### src/rtl/dmem_arb_pkg.sv
// Shared types and defaults for the data-memory arbiter.
// Contents:
//   state_t  : arbiter sequencing states
//   owner_t  : requester identity (CPU or loader/debug port)
//   DEF_*    : default parameter values
//   addr_misaligned : word-alignment test on the two low byte-address bits
package dmem_arb_pkg;

   typedef enum logic [1:0] {
      IDLE   = 2'd0,
      ACCESS = 2'd1,
      DONE   = 2'd2,
      ERR    = 2'd3
   } state_t;

   typedef enum logic {
      OWN_CPU = 1'b0,
      OWN_DBG = 1'b1
   } owner_t;

   localparam int DEF_ADDR_W  = 10;
   localparam int DEF_MEM_LAT = 2;

   // A word access is legal only when the byte offset is zero.
   function automatic logic addr_misaligned(input logic [1:0] lsb);
      return (lsb != 2'b00);
   endfunction

endpackage

### src/rtl/arb_rr2.sv
// Two-way round-robin picker (purely combinational).
// Ports:
//   req      [1:0] in  : request lines, bit 0 = CPU, bit 1 = debug port
//   ptr            in  : requester that wins a tie
//   grant    [1:0] out : one-hot grant (all zero when no request)
//   next_ptr       out : pointer value to store if the grant is taken
module arb_rr2
   import dmem_arb_pkg::*;
(
   input  logic [1:0] req,
   input  owner_t     ptr,
   output logic [1:0] grant,
   output owner_t     next_ptr
);

   // Pick a winner; the pointer always moves to the requester that lost.
   always_comb begin
      grant    = 2'b00;
      next_ptr = ptr;
      case (req)
         2'b01: begin
            grant    = 2'b01;
            next_ptr = OWN_DBG;
         end
         2'b10: begin
            grant    = 2'b10;
            next_ptr = OWN_CPU;
         end
         2'b11: begin
            if (ptr == OWN_CPU) begin
               grant    = 2'b01;
               next_ptr = OWN_DBG;
            end else begin
               grant    = 2'b10;
               next_ptr = OWN_CPU;
            end
         end
         default: begin
            grant    = 2'b00;
            next_ptr = ptr;
         end
      endcase
   end

endmodule

### src/rtl/dmem_arbiter.sv
// Data-memory arbiter: shares a single-port, fixed-latency data memory
// between the CPU load/store path and the program loader/debug port.
// Ports:
//   clk, reset (async, active-low)
//   cpu_req/we/addr/wdata in  : CPU request, held until cpu_gnt
//   cpu_gnt/done/err/rdata out: registered handshake pulses and load data
//   cpu_stall             out : cpu_req & ~cpu_done (combinational)
//   dbg_*                     : same handshake for the debug port (no stall)
//   mem_en/we/addr/wdata  out : registered one-cycle memory strobe
//   mem_rdata             in  : valid MEM_LAT cycles after the mem_en cycle
module dmem_arbiter
   import dmem_arb_pkg::*;
#(
   parameter int ADDR_W  = DEF_ADDR_W,
   parameter int MEM_LAT = DEF_MEM_LAT
) (
   input  logic              clk,
   input  logic              reset,
   input  logic              cpu_req,
   input  logic              cpu_we,
   input  logic [31:0]       cpu_addr,
   input  logic [31:0]       cpu_wdata,
   output logic              cpu_gnt,
   output logic              cpu_done,
   output logic              cpu_err,
   output logic [31:0]       cpu_rdata,
   output logic              cpu_stall,
   input  logic              dbg_req,
   input  logic              dbg_we,
   input  logic [31:0]       dbg_addr,
   input  logic [31:0]       dbg_wdata,
   output logic              dbg_gnt,
   output logic              dbg_done,
   output logic              dbg_err,
   output logic [31:0]       dbg_rdata,
   output logic              mem_en,
   output logic              mem_we,
   output logic [ADDR_W-1:0] mem_addr,
   output logic [31:0]       mem_wdata,
   input  logic [31:0]       mem_rdata
);

   localparam int CNT_W = $clog2(MEM_LAT + 1);

   state_t           state_r;
   owner_t           ptr_r;
   owner_t           owner_r;
   logic             we_r;
   logic [CNT_W-1:0] cnt_r;

   logic [1:0]       req_s;
   logic [1:0]       grant_s;
   owner_t           next_ptr_s;
   owner_t           sel_own_s;
   logic             sel_we_s;
   logic [31:0]      sel_addr_s;
   logic [31:0]      sel_wdata_s;
   logic             unused_s;

   assign req_s     = {dbg_req, cpu_req};
   assign cpu_stall = cpu_req & ~cpu_done;

   // Upper byte-address bits lie outside the memory and are ignored.
   assign unused_s  = ^sel_addr_s[31:ADDR_W+2];

   arb_rr2 u_arb (
      .req      (req_s),
      .ptr      (ptr_r),
      .grant    (grant_s),
      .next_ptr (next_ptr_s)
   );

   // Route the winning requester's command fields to the latch stage.
   always_comb begin
      if (grant_s[1]) begin
         sel_own_s   = OWN_DBG;
         sel_we_s    = dbg_we;
         sel_addr_s  = dbg_addr;
         sel_wdata_s = dbg_wdata;
      end else begin
         sel_own_s   = OWN_CPU;
         sel_we_s    = cpu_we;
         sel_addr_s  = cpu_addr;
         sel_wdata_s = cpu_wdata;
      end
   end

   // Sequencer: arbitration, latency count and all registered outputs.
   always_ff @(posedge clk or negedge reset) begin
      if (!reset) begin
         state_r   <= IDLE;
         ptr_r     <= OWN_CPU;
         owner_r   <= OWN_CPU;
         we_r      <= 1'b0;
         cnt_r     <= '0;
         cpu_gnt   <= 1'b0;
         cpu_done  <= 1'b0;
         cpu_err   <= 1'b0;
         cpu_rdata <= 32'h0;
         dbg_gnt   <= 1'b0;
         dbg_done  <= 1'b0;
         dbg_err   <= 1'b0;
         dbg_rdata <= 32'h0;
         mem_en    <= 1'b0;
         mem_we    <= 1'b0;
         mem_addr  <= '0;
         mem_wdata <= 32'h0;
      end else begin
         // Handshake and strobe outputs are single-cycle pulses.
         cpu_gnt  <= 1'b0;
         dbg_gnt  <= 1'b0;
         cpu_done <= 1'b0;
         dbg_done <= 1'b0;
         cpu_err  <= 1'b0;
         dbg_err  <= 1'b0;
         mem_en   <= 1'b0;
         mem_we   <= 1'b0;
         case (state_r)
            IDLE: begin
               if (grant_s != 2'b00) begin
                  ptr_r     <= next_ptr_s;
                  owner_r   <= sel_own_s;
                  we_r      <= sel_we_s;
                  mem_addr  <= sel_addr_s[ADDR_W+1:2];
                  mem_wdata <= sel_wdata_s;
                  cpu_gnt   <= grant_s[0];
                  dbg_gnt   <= grant_s[1];
                  if (addr_misaligned(sel_addr_s[1:0])) begin
                     state_r <= ERR;
                  end else begin
                     state_r <= ACCESS;
                     mem_en  <= 1'b1;
                     mem_we  <= sel_we_s;
                     cnt_r   <= CNT_W'(MEM_LAT);
                  end
               end else begin
                  state_r <= IDLE;
               end
            end
            ACCESS: begin
               // Counter hits zero in the cycle mem_rdata is valid.
               if (cnt_r == '0) begin
                  state_r <= DONE;
                  if (owner_r == OWN_CPU) begin
                     cpu_done  <= 1'b1;
                     cpu_rdata <= we_r ? 32'h0 : mem_rdata;
                  end else begin
                     dbg_done  <= 1'b1;
                     dbg_rdata <= we_r ? 32'h0 : mem_rdata;
                  end
               end else begin
                  cnt_r <= cnt_r - CNT_W'(1);
               end
            end
            ERR: begin
               state_r <= DONE;
               if (owner_r == OWN_CPU) begin
                  cpu_done  <= 1'b1;
                  cpu_err   <= 1'b1;
                  cpu_rdata <= 32'h0;
               end else begin
                  dbg_done  <= 1'b1;
                  dbg_err   <= 1'b1;
                  dbg_rdata <= 32'h0;
               end
            end
            DONE: begin
               // The done pulse is on the outputs now; rearbitrate next cycle.
               state_r <= IDLE;
            end
            default: begin
               state_r <= IDLE;
            end
         endcase
      end
   end

endmodule

### config.mk
export PLATFORM = asap7
export DESIGN_NAME = dmem_arbiter
export DESIGN_NICKNAME = d
export VERILOG_FILES = /design/src/rtl/dmem_arb_pkg.sv /design/src/rtl/arb_rr2.sv /design/src/rtl/dmem_arbiter.sv
export SDC_FILE = /design/constraint.sdc
export NUM_CORES = 1
export LEC_CHECK = 0
export BUFFER_PORTS_ARGS = -buffer_cell BUFx2_ASAP7_75t_R
export CAP_MARGIN = 20
export CORE_UTILIZATION = 40
export CORNER = BC
export DETAILED_ROUTE_END_ITERATION = 6
export PLACE_DENSITY = 0.69
export SETUP_SLACK_MARGIN = 10.0
export SLEW_MARGIN = 20
export SYNTH_ARGS = -nofsm -noshare
export SYNTH_HDL_FRONTEND = slang
export SYNTH_SLANG_ARGS = --single-unit
### constraint.sdc
# times in ps, capacitances in fF
create_clock -name clk -period 319 [get_ports clk]
set_clock_uncertainty 10 [all_clocks]
set_input_delay 31.9 -clock clk [delete_from_list [all_inputs] [get_ports clk]]
set_output_delay 31.9 -clock clk [all_outputs]
set_load 0.5 [all_outputs]
### Yosys cells after proc, flatten, opt, wreduce, memory -nomap -nowiden

Cells that the tools add are included.

* register bits after elaboration: 121
* input bits: 166
* output and inout bits: 115
* word-level logic and storage cells: 89

* add/subtract/negate cells: 1
* eq/ne operators: 14
* muxes and demuxes: 43
* bitwise logic cells: 2
* reduce and logical (&&, ||, !) cells: 12

Operators with widths (count)
* 32-bit 2-to-1 mux: 8
* 32-bit one-hot mux with 2 select lines: 2
* 1-bit 2-to-1 mux: 19
* 2-bit != test, second input constant: 8
* 2-bit 2-to-1 mux: 7
* 12-bit 2-to-1 mux: 1
* 4-bit AND reduction: 3
* 2-bit == test, second input constant: 4
* 2-bit one-hot mux with 4 select lines: 1
* 2-bit nonzero test: 4
* 2-bit one-hot mux with 3 select lines: 1
* 2-bit by 1-bit == test with 1-bit output, second input constant: 2
* 2-bit zero test: 2
* 1-bit one-hot mux with 2 select lines: 2
* 2-bit one-hot mux with 2 select lines: 1
* 1-bit one-hot mux with 3 select lines: 1
* 3-bit AND reduction: 1
* 3-bit nonzero test: 1
* 2-bit AND reduction: 1
* 2-bit by 1-bit subtractor with 2-bit output, second input constant: 1
* 1-bit bitwise AND: 1
* 1-bit NOT: 1

### Logic depth before layout (Yosys ltp)

Gate-level depths: netlist of the first run.

* word-level depth: 7
* mapped depth: 6
* mapped depth without buffers: 5

### By module

Synthesis of the first run repeated with hierarchy kept, for this count alone.

* cells, all modules: 650
* area total of the unflattened synthesis: 88.574 um2

By module, submodules not included
* dmem_arbiter: times used 1, cells an instance 644, area an instance 88.019 um2, sequential area each 45.869 um2
* arb_rr2: times used 1, cells an instance 6, area an instance 0.554 um2, sequential area each 0.000 um2

### Least setup slack after synthesis of the first run

OpenSTA, ideal clock, no wires.

* kind: register -> register
* start point: register ptr_r
* end point: register mem_addr[1]
* library setup time: 14.7 ps
* arrival time: 150.1 ps
* data required time: 294.3 ps
* slack: 144.3 ps
* cell stages (with the launch flop): 6
* path buffers: 1
* period minus slack after synthesis: 174.7 ps
* path through: DFFASRHQNx1 -> NAND2x1 -> BUFx2 -> AND3x1 -> AO21x1 -> OA21x2

* word-level cells in the longest chain between the ends: 4

Ends and longest elaborated chain
* start: declaration: line dmem_arbiter.sv:46 `owner_t ptr_r;`
* start signal: assignment: line dmem_arbiter.sv:121 `ptr_r <= next_ptr_s;`
* 2-bit 2-to-1 mux *: line arb_rr2.sv:30 `if (ptr == OWN_CPU) begin`
* 2-bit one-hot mux with 3 select lines *: line arb_rr2.sv:20 `case (req)`
* 2-bit nonzero test: line dmem_arbiter.sv:120 `if (grant_s != 2'b00) begin`
* 2-bit AND reduction (no line)
* end signal: assignment: line dmem_arbiter.sv:124 `mem_addr <= sel_addr_s[ADDR_W+1:2];`
* end: declaration: line dmem_arbiter.sv:38 `output logic [ADDR_W-1:0] mem_addr,`

Every way passes the cells marked *; elsewhere a longest branch is shown, timed or not.
A chain may end at the register's enable or synchronous reset.

### Worst setup path in the final report of the first run

* start point: register cnt_r[1]
* end point: register cpu_rdata[10]

* word-level cells in the longest chain between the ends: 3

Ends and longest elaborated chain
* start: declaration: line dmem_arbiter.sv:49 `logic [CNT_W-1:0] cnt_r;`
* start signal: assignment: line dmem_arbiter.sv:134 `cnt_r <= CNT_W'(MEM_LAT);`
* start signal: assignment: line dmem_arbiter.sv:152 `cnt_r <= cnt_r - CNT_W'(1);`
* 2-bit zero test: line dmem_arbiter.sv:142 `if (cnt_r == '0) begin`
* 2-bit != test (no line)
* 4-bit AND reduction (no line)
* end signal: assignment: line dmem_arbiter.sv:146 `cpu_rdata <= we_r ? 32'h0 : mem_rdata;`
* end: declaration: line dmem_arbiter.sv:26 `output logic [31:0] cpu_rdata,`

No other way between the ends.

==> results of run 1 <==
[power by group]
part / internal [W] / switching (W) / leakage (nW)
logic: 0.000854 / 0.000648 / 45.8
registers: 0.000879 / 0.000111 / 13.4
clock network: 0.000382 / 0.000265 / 4.71
[state kept, by name (all words and copies together), names as in the netlist, 2 cells and up]
name / flops
cnt_r: 2
cpu_rdata: 32
dbg_rdata: 32
mem_addr: 10
mem_wdata: 32
state_r: 2
[per-stage QoR]
step | instances | power (W) | area (sq um) | worst slack [ps]
2_1_floorplan | 679 | 0.00198 | 87.4 | 144
3_3_place_gp | 1000 | 0.00233 | 106 | 92.4
3_5_place_dp | 1000 | 0.00234 | 106 | 90.8
4_1_cts | 1238 | 0.00313 | 126 | 87.5
5_1_grt | 1259 | 0.00325 | 128 | 79.0
6_report | 1259 | 0.00314 | 128 | 89.3
[per-layer routing]
metal | global-route usage | vias up
M1 | - | 2823
M2 | 0.210 | 3875
M3 | 0.201 | 532
M4 | 0.0517 | 123
M5 | 0.0312 | 0
M6 | 0 | 0
M7 | 0 | -
[cell families (layout without fill, tap and decap cells)]
logic type                Yosys count  in the layout  synth area share
buffers and inverters             155            631             0.100
and+or+nand+nor                   144            144             0.155
AOI/OAI and AO/OA                 137            137             0.183
DFF                               121            121             0.559
other                               1            121          0.000533
xor gates and xnor gates            1              1           0.00195
[final cells by class]
type                       count  area, sq um
sequential                   121         45.9
clock inverter                11         1.05
tie                          121         5.29
timing repair buffer         477         35.0
tap                          104         3.03
fill                         997         72.5
multi-input combinational    282         27.9
clock buffer                  20         4.07
inverter                     123         5.42
[timing repair]
item / 4_1_cts / 5_1_grt
endpoints found under the hold margin: 158 / 22
setup endpoints to repair: 0 / 0
hold buffers: 207 / 21
[worst max-delay path, stage by stage (launching register included)]
cell	delay (ps)
DFFASRHQNx1	53
NAND2x1	27
AO211x2	47
INVx2	51
AO21x1	30
[placed cells by master (no fill, tap or decap), types with 2 or more instances in the layout]
cell type	count
BUFx12	3
AO21x1	85
BUFx3	9
INVx1	120
OA21x2	19
INVx2	3
BUFx2	467
AND3x1	19
INVx4	3
DFFASRHQNx1	121
NAND2x1	19
AND2x2	100
AO222x2	27
INVx5	7
AO211x2	2
AND2x4	2
TIEHIx1	121
BUFx10	16
[worst paths after layout]
check                           endpoint      from
setup / recovery           cpu_rdata[10]  cnt_r[1]
hold / removal                      we_r    dbg_we
setup reg to reg           cpu_rdata[10]  cnt_r[1]
hold reg to reg                 cnt_r[1]  cnt_r[1]
max in group asynchronous   cpu_rdata[7]     reset
min in group asynchronous        cpu_gnt     reset
==> flow_metrics.env, run 1 <==
export IMPL_layout_drive_gt1_share=0.574
export IMPL_yosysTopAreaCell="DFFASRHQNx1"
export IMPL_slew_viol_final=0
export IMPL_hp_class="input pin to flop"
export IMPL_grt_max_degree=48
export IMPL_io_buffers=240
export IMPL_final_setup_tns_ps=0
export IMPL_synth_top_area_share=0.559
export IMPL_coreArea_sq_um=200
export IMPL_startpoint_type="flop"
export IMPL_yosys_warnings=1
export IMPL_syn_cell_area_sq_um=82.1
export IMPL_hold_viol_final=0
export IMPL_initial_utilization=0.410
export IMPL_wl_m2_um=742
export IMPL_yosysSeqAreaShare=0.559
export IMPL_worst_pin_slew_ps=163
export IMPL_vias=7353
export IMPL_finalSetupViolCount=0
export IMPL_cts_buffers=17
export IMPL_fp_row_count=52
export IMPL_grt_first_pass_wirelength_mm=3.45
export IMPL_p_leak_nw=63.9
export IMPL_worstPathMaxFanout=33
export IMPL_cap_violations=0
export IMPL_diodes=0
export IMPL_hold_slack_ps=2.52
export IMPL_vias_per_cell=5.84
export IMPL_avgSynthCellArea_sq_um=0.147
export IMPL_post_cts_setup_buffer_count=0
export IMPL_clkSinkCount=121
export IMPL_syn_inst=559
export IMPL_cts_root_buffer="BUFx4"
export IMPL_grt_overflow=0
export IMPL_wirelength_mm=2.23
export IMPL_vdd_drop_max_mv=7.70
export IMPL_synth_seq_cells=121
export IMPL_die_height_um=16.3
export IMPL_place_gp_congestion=0.562
export IMPL_dp_hpwl_mm=1.42
export IMPL_ys_types=25
export IMPL_first_pass_iters=3
export IMPL_synth_main_ff_cell="DFFASRHQNx1"
export IMPL_status="finished, final reports clean"
export IMPL_worstSetupPathType="flop to flop"
export IMPL_arrival_ps=274
export IMPL_ys_top_cells_by_count="DFFASRHQNx1 (121), INVx1 (120), AND2x2 (100)"
export IMPL_wl_m3_mm=1.08
export IMPL_worstHoldPathCells=4
export IMPL_die_area_sq_um=267
export IMPL_reg2reg_depth=4
export IMPL_grt_usage=0.101
export IMPL_fp_dieW_um=16.3
export IMPL_yosys_top_cells_area="DFFASRHQNx1 (56%), AND2x2 (11%), AO21x1 (9.1%)"
export IMPL_path_clk_slew_ps=12
export IMPL_nets=1309
export IMPL_fin_crit_sh=0.720
export IMPL_r2r_slack_ps=89
export IMPL_area_delta_synth_final_pct=55.5
export IMPL_cts_resized=0
export IMPL_htreeDepth=4
export IMPL_io_pins=281
export IMPL_rsz0062_at_grt="no"
export IMPL_p_per_area_nw_per_um2=24600
export IMPL_clock_fmax_mhz=4350
export IMPL_insertion_delay_ps=60
export IMPL_grt_pass1_vias=7106
export IMPL_cts_tree="done"
export IMPL_yosysMostFrequentCell="DFFASRHQNx1"
export IMPL_worstSetupEndpointType="flop"
export IMPL_drt_iter0_markers=108
export IMPL_routedWlPerCell_um=1.77
export IMPL_synth_async_sr_flop_share=1.00
export IMPL_m4RoutedLength_um=315
export IMPL_routed_top_layer="M5"
export IMPL_final_util=0.638
export IMPL_required_ps=363
export IMPL_min_period_ps=230
export IMPL_cts_buffer_depth=2
export IMPL_ant_nets=0
export IMPL_slew_headroom=0.491
export IMPL_route_detailed_drc=0
Note: power is estimated with default switching activity, not from simulation.
==> run 2: changes to the inputs <==
- PLACE_DENSITY: 0.69 -> 0.72
- clock period: 319 -> 210 ps (I/O delays scaled with it)
==> flow_metrics.env, run 2 (synthesized netlist as in run 1, its figures left out) <==
export IMPL_status="finished, final reports clean"
export IMPL_place_gp_congestion=0.574
export IMPL_cap_violations=0
export IMPL_die_area_sq_um=267
export IMPL_arrival_ps=241
export IMPL_cts_buffers=17
export IMPL_worstHoldPathCells=5
export IMPL_layout_common_cells="BUFx2 (602), DFFASRHQNx1 (121), TIEHIx1 (121)"
export IMPL_finalWorstSetupSlack_ps=5.59
export IMPL_final_common_cell="BUFx2"
export IMPL_worstSetupEndpointType="flop"
export IMPL_slew_headroom=0.661
export IMPL_rsz0062_at_grt="yes"
export IMPL_grt_max_degree=43
export IMPL_final_setup_tns_ps=0
export IMPL_dp_hpwl_mm=1.45
export IMPL_placed_area_sq_um=107
export IMPL_nets=1458
export IMPL_required_ps=246
export IMPL_cts_buffer_depth=2
export IMPL_min_period_ps=204
export IMPL_coreArea_sq_um=200
export IMPL_stdcell_area_sq_um=139
export IMPL_clkSinkCount=121
export IMPL_ant_nets=0
export IMPL_clock_fmax_mhz=4890
export IMPL_slew_viol_final=0
export IMPL_diodes=0
export IMPL_area_delta_synth_final_pct=69.6
export IMPL_vias=8478
export IMPL_hold_viol_final=0
export IMPL_worstPathMaxFanout=6
export IMPL_startpoint_type="flop"
export IMPL_cts_tree="done"
export IMPL_fp_dieW_um=16.3
export IMPL_initial_utilization=0.410
export IMPL_vias_per_cell=6.02
export IMPL_reg_top3="cpu_rdata (32), dbg_rdata (32), mem_wdata (32)"
export IMPL_vdd_drop_max_mv=9.83
export IMPL_routedWlPerCell_um=1.98
export IMPL_finalSetupViolCount=0
export IMPL_reg2reg_depth=7
export IMPL_layout_drive_gt1_share=0.624
export IMPL_cts_root_buffer="BUFx4"
export IMPL_path_clk_slew_ps=11
export IMPL_fin_crit_sh=0.973
export IMPL_final_util=0.696
export IMPL_worstSetupPathType="flop to flop"
export IMPL_drt_iter0_markers=213
export IMPL_io_pins=281
export IMPL_fp_row_count=52
export IMPL_grt_first_pass_wirelength_mm=3.47
export IMPL_fin_total_pwr_w=0.00493
export IMPL_wirelength_mm=2.78
export IMPL_fillers=877
export IMPL_grt_overflow=0
export IMPL_worst_pin_slew_ps=108
export IMPL_hp_class="input pin to flop"
export IMPL_die_height_um=16.3
export IMPL_io_buffers=240
export IMPL_grt_pass1_vias=7231
export IMPL_route_detailed_drc=0
export IMPL_grt_usage=0.101
export IMPL_htreeDepth=4
export IMPL_first_pass_iters=4
export IMPL_p_leak_nw=71.9
export IMPL_dp_slack_ps=24.9
export IMPL_p_per_area_nw_per_um2=35400
export IMPL_insertion_delay_ps=61
## run 2: cell count changes in the layout (fill, tap and decap cells not counted), moves of 2 or more
| cell | before | now |
|---|---|---|
| BUFx2 | 467 | 602 |
| BUFx6f | 1 | 9 |
| BUFx3 | 9 | 15 |
| INVx4 | 3 | 5 |
| INVx5 | 7 | 5 |
## run 2: path summary, 6_finish.rpt
kind / endpoint / from / slack [ps]
setup / recovery: mem_addr[0] / ptr_r / 6
hold reg to reg: cpu_err / owner_r / 38
setup reg to reg: mem_addr[0] / ptr_r / 6
max in group asynchronous: cpu_rdata[16] / reset / 141
hold / removal: cpu_rdata[17] / mem_rdata[17] / 2
min in group asynchronous: mem_wdata[27] / reset / 4
## run 2: per-stage QoR
stage	instances	hold slack, ps
floorplan	679	-5.90
global placement	1011	19.8
detailed placement	1011	20.4
CTS	1255	-34.6
global route	1409	-0.0231
finish	1409	2.03
## run 2: area by class of cell
cell class / instances / area (sq um) / share of cell area
tap: 104 / 3.03 / 0.0218
multi-input combinational: 282 / 28.0 / 0.201
tie: 121 / 5.29 / 0.0380
clock inverter: 12 / 1.09 / 0.00785
inverter: 123 / 5.42 / 0.0390
sequential: 121 / 45.9 / 0.329
clock buffer: 20 / 4.01 / 0.0288
timing repair buffer: 626 / 46.5 / 0.334
## run 2: repair_timing
item,4_1_cts,5_1_grt
endpoints found under the hold margin,218,48
setup buffers,0,3
resized for setup,0,1
setup endpoints to repair,0,43
hold buffers,212,151
## run 2: layer usage
layer	GRT usage	wire length, um	part of all wire	up-vias
M2	0.207	815	0.29	4367
M1	-	-	-	3122
M3	0.203	1400	0.50	827
M5	0.0300	143	0.051	0
M4	0.0587	424	0.15	162
M6	0	0	0	0
M7	0	0	0	-
## run 2: where the power goes
part	internal [W]	switching, W
logic	0.00138	0.00105
registers	0.00133	0.000180
clock network	0.000570	0.000413
total	0.00329	0.00165
## run 2: critical path, stage by stage, from the launching register on
cell and delay, ps:
DFFASRHQNx1 56, NAND2x2 25, BUFx3 21, AND3x1 21
AO21x1 13, BUFx2 13, OA21x2 15, BUFx2 13
==> run 3: changes to the inputs <==
- CORE_UTILIZATION: 40 -> 45
- PLACE_DENSITY: 0.72 -> 0.79
==> flow_metrics.env, run 3 (synthesized netlist as in run 1, its figures left out) <==
export IMPL_cts_tree="done"
export IMPL_clkSinkCount=121
export IMPL_path_clk_slew_ps=13
export IMPL_htreeDepth=4
export IMPL_grt_first_pass_wirelength_mm=3.60
export IMPL_wirelength_mm=3.01
export IMPL_stdcell_area_sq_um=138
export IMPL_vias_per_cell=6.41
export IMPL_cts_buffer_depth=2
export IMPL_place_gp_congestion=0.549
export IMPL_swShare=0.326
export IMPL_dp_hpwl_mm=1.45
export IMPL_area_delta_synth_final_pct=68.2
export IMPL_hp_class="input pin to flop"
export IMPL_worstPathMaxFanout=17
export IMPL_status="finished, violations left"
export IMPL_crit_start="ptr_r"
export IMPL_io_pins=281
export IMPL_vdd_drop_max_mv=11.2
export IMPL_finalSetupViolCount=0
export IMPL_routedWlPerCell_um=2.18
export IMPL_die_height_um=15.5
export IMPL_p_comb_frac=0.491
export IMPL_io_buffers=240
export IMPL_hold_viol_final=4
export IMPL_rsz0062_at_grt="yes"
export IMPL_fin_crit_sh=0.979
export IMPL_grt_max_degree=38
export IMPL_arrival_ps=244
export IMPL_die_area_sq_um=240
export IMPL_internal_power_w=0.00342
export IMPL_final_setup_tns_ps=0
export IMPL_fp_row_count=49
export IMPL_final_common_cell="BUFx2"
export IMPL_insertion_delay_ps=63
export IMPL_slew_viol_final=0
export IMPL_p_per_area_nw_per_um2=36700
export IMPL_first_pass_iters=6
export IMPL_reg2reg_depth=7
export IMPL_fillers=661
export IMPL_vias=8863
export IMPL_layout_common_cells="BUFx2 (587), DFFASRHQNx1 (121), TIEHIx1 (121)"
export IMPL_clock_fmax_mhz=4860
export IMPL_min_period_ps=206
export IMPL_route_detailed_drc=0
export IMPL_p_leak_nw=71.6
export IMPL_drt_iter0_markers=222
export IMPL_layout_drive_gt1_share=0.617
export IMPL_cts_buffers=17
export IMPL_worstHoldStart="cpu_wdata[9]"
export IMPL_grt_overflow=0
export IMPL_hold_slack_ps=-1.36
export IMPL_startpoint_type="flop"
export IMPL_worstSetupPathType="flop to flop"
export IMPL_nets=1440
export IMPL_cts_root_buffer="BUFx4"
export IMPL_reg_top3="cpu_rdata (32), dbg_rdata (32), mem_wdata (32)"
export IMPL_worst_pin_slew_ps=109
export IMPL_grt_usage=0.117
export IMPL_r2r_slack_ps=4
export IMPL_violations="hold timing"
export IMPL_reg2reg_from="ptr_r"
export IMPL_required_ps=248
export IMPL_cap_violations=0
export IMPL_seqPwrFrac=0.300
export IMPL_grt_pass1_vias=7251
export IMPL_diodes=0
export IMPL_cp_endpoint="mem_addr[2]"
export IMPL_power_switching_w=0.00165
export IMPL_coreArea_sq_um=178
export IMPL_initial_utilization=0.462
export IMPL_reg2reg_to="mem_addr[2]"
export IMPL_worstSetupEndpointType="flop"
export IMPL_fp_dieW_um=15.5
export IMPL_clkPwrFrac=0.209
export IMPL_slew_headroom=0.659
export IMPL_ant_nets=0
export IMPL_placed_area_sq_um=107
[run 3: worst min-delay path by stage]
stage,endpoint,depth (start not counted)
3_5_place_dp,dbg_rdata[13],1
4_1_cts,mem_wdata[5],2
3_3_place_gp,dbg_rdata[13],1
2_1_floorplan,cnt_r[0],0
5_1_grt,mem_wdata[9],5
6_report,mem_wdata[9],5
[run 3: per-stage QoR]
step / setup WS, ps / power [W] / hold WS (ps) / instances / utilization
2_1_floorplan: 35.3 / 0.00300 / -5.90 / 679 / -
3_3_place_gp: 9.29 / 0.00358 / 25.5 / 1004 / 0.602
3_5_place_dp: 8.24 / 0.00361 / 26.0 / 1004 / 0.602
4_1_cts: 14.9 / 0.00487 / -34.2 / 1244 / 0.719
5_1_grt: 2.48 / 0.00520 / -3.35 / 1383 / 0.776
6_report: 4.42 / 0.00507 / -1.36 / 1383 / 0.776
[run 3: cell type report]
type	count	area (sq um)	area share
Sequential cell	121	45.9	0.332
Tap cell	98	2.86	0.0207
Inverter	123	5.45	0.0395
Clock buffer	26	5.18	0.0375
Tie cell	121	5.29	0.0383
Clock inverter	4	0.306	0.00222
Multi-Input combinational cell	282	27.9	0.202
Timing Repair Buffer	608	45.2	0.327
[run 3: power by group through the flow]
stage | clock [W] | sequential [W] | combinational, W
finish | 0.00106 | 0.00152 | 0.00249
global route | 0.00109 | 0.00153 | 0.00258
floorplan | 0 | 0.00149 | 0.00151
global placement | 0 | 0.00151 | 0.00208
detailed placement | 0 | 0.00151 | 0.00209
CTS | 0.00105 | 0.00150 | 0.00231
[run 3: layer usage]
metal / vias to the layer above / GRT usage / wire length, um / share of wire
M1: 3084 / - / - / -
M2: 4518 / 0.232 / 845 / 0.28
M3: 1045 / 0.234 / 1470 / 0.49
M4: 216 / 0.0693 / 468 / 0.16
M5: 0 / 0.0385 / 230 / 0.076
M6: 0 / 0 / 0 / 0
M7: - / 0 / 0 / 0
[run 3: timing repair]
action,CTS,global route
setup buffers,0,1
gates resized for setup,1,2
hold buffers,210,138
setup endpoints to repair,32,17
endpoints found under the hold margin,150,46
[run 3: critical path, stage by stage, from the launching register on]
cell	delay [ps]
DFFASRHQNx1	49
NAND2x1	20
BUFx3	28
AND3x1	22
AO21x1	13
BUFx2	14
OA21x2	16
BUFx2	14
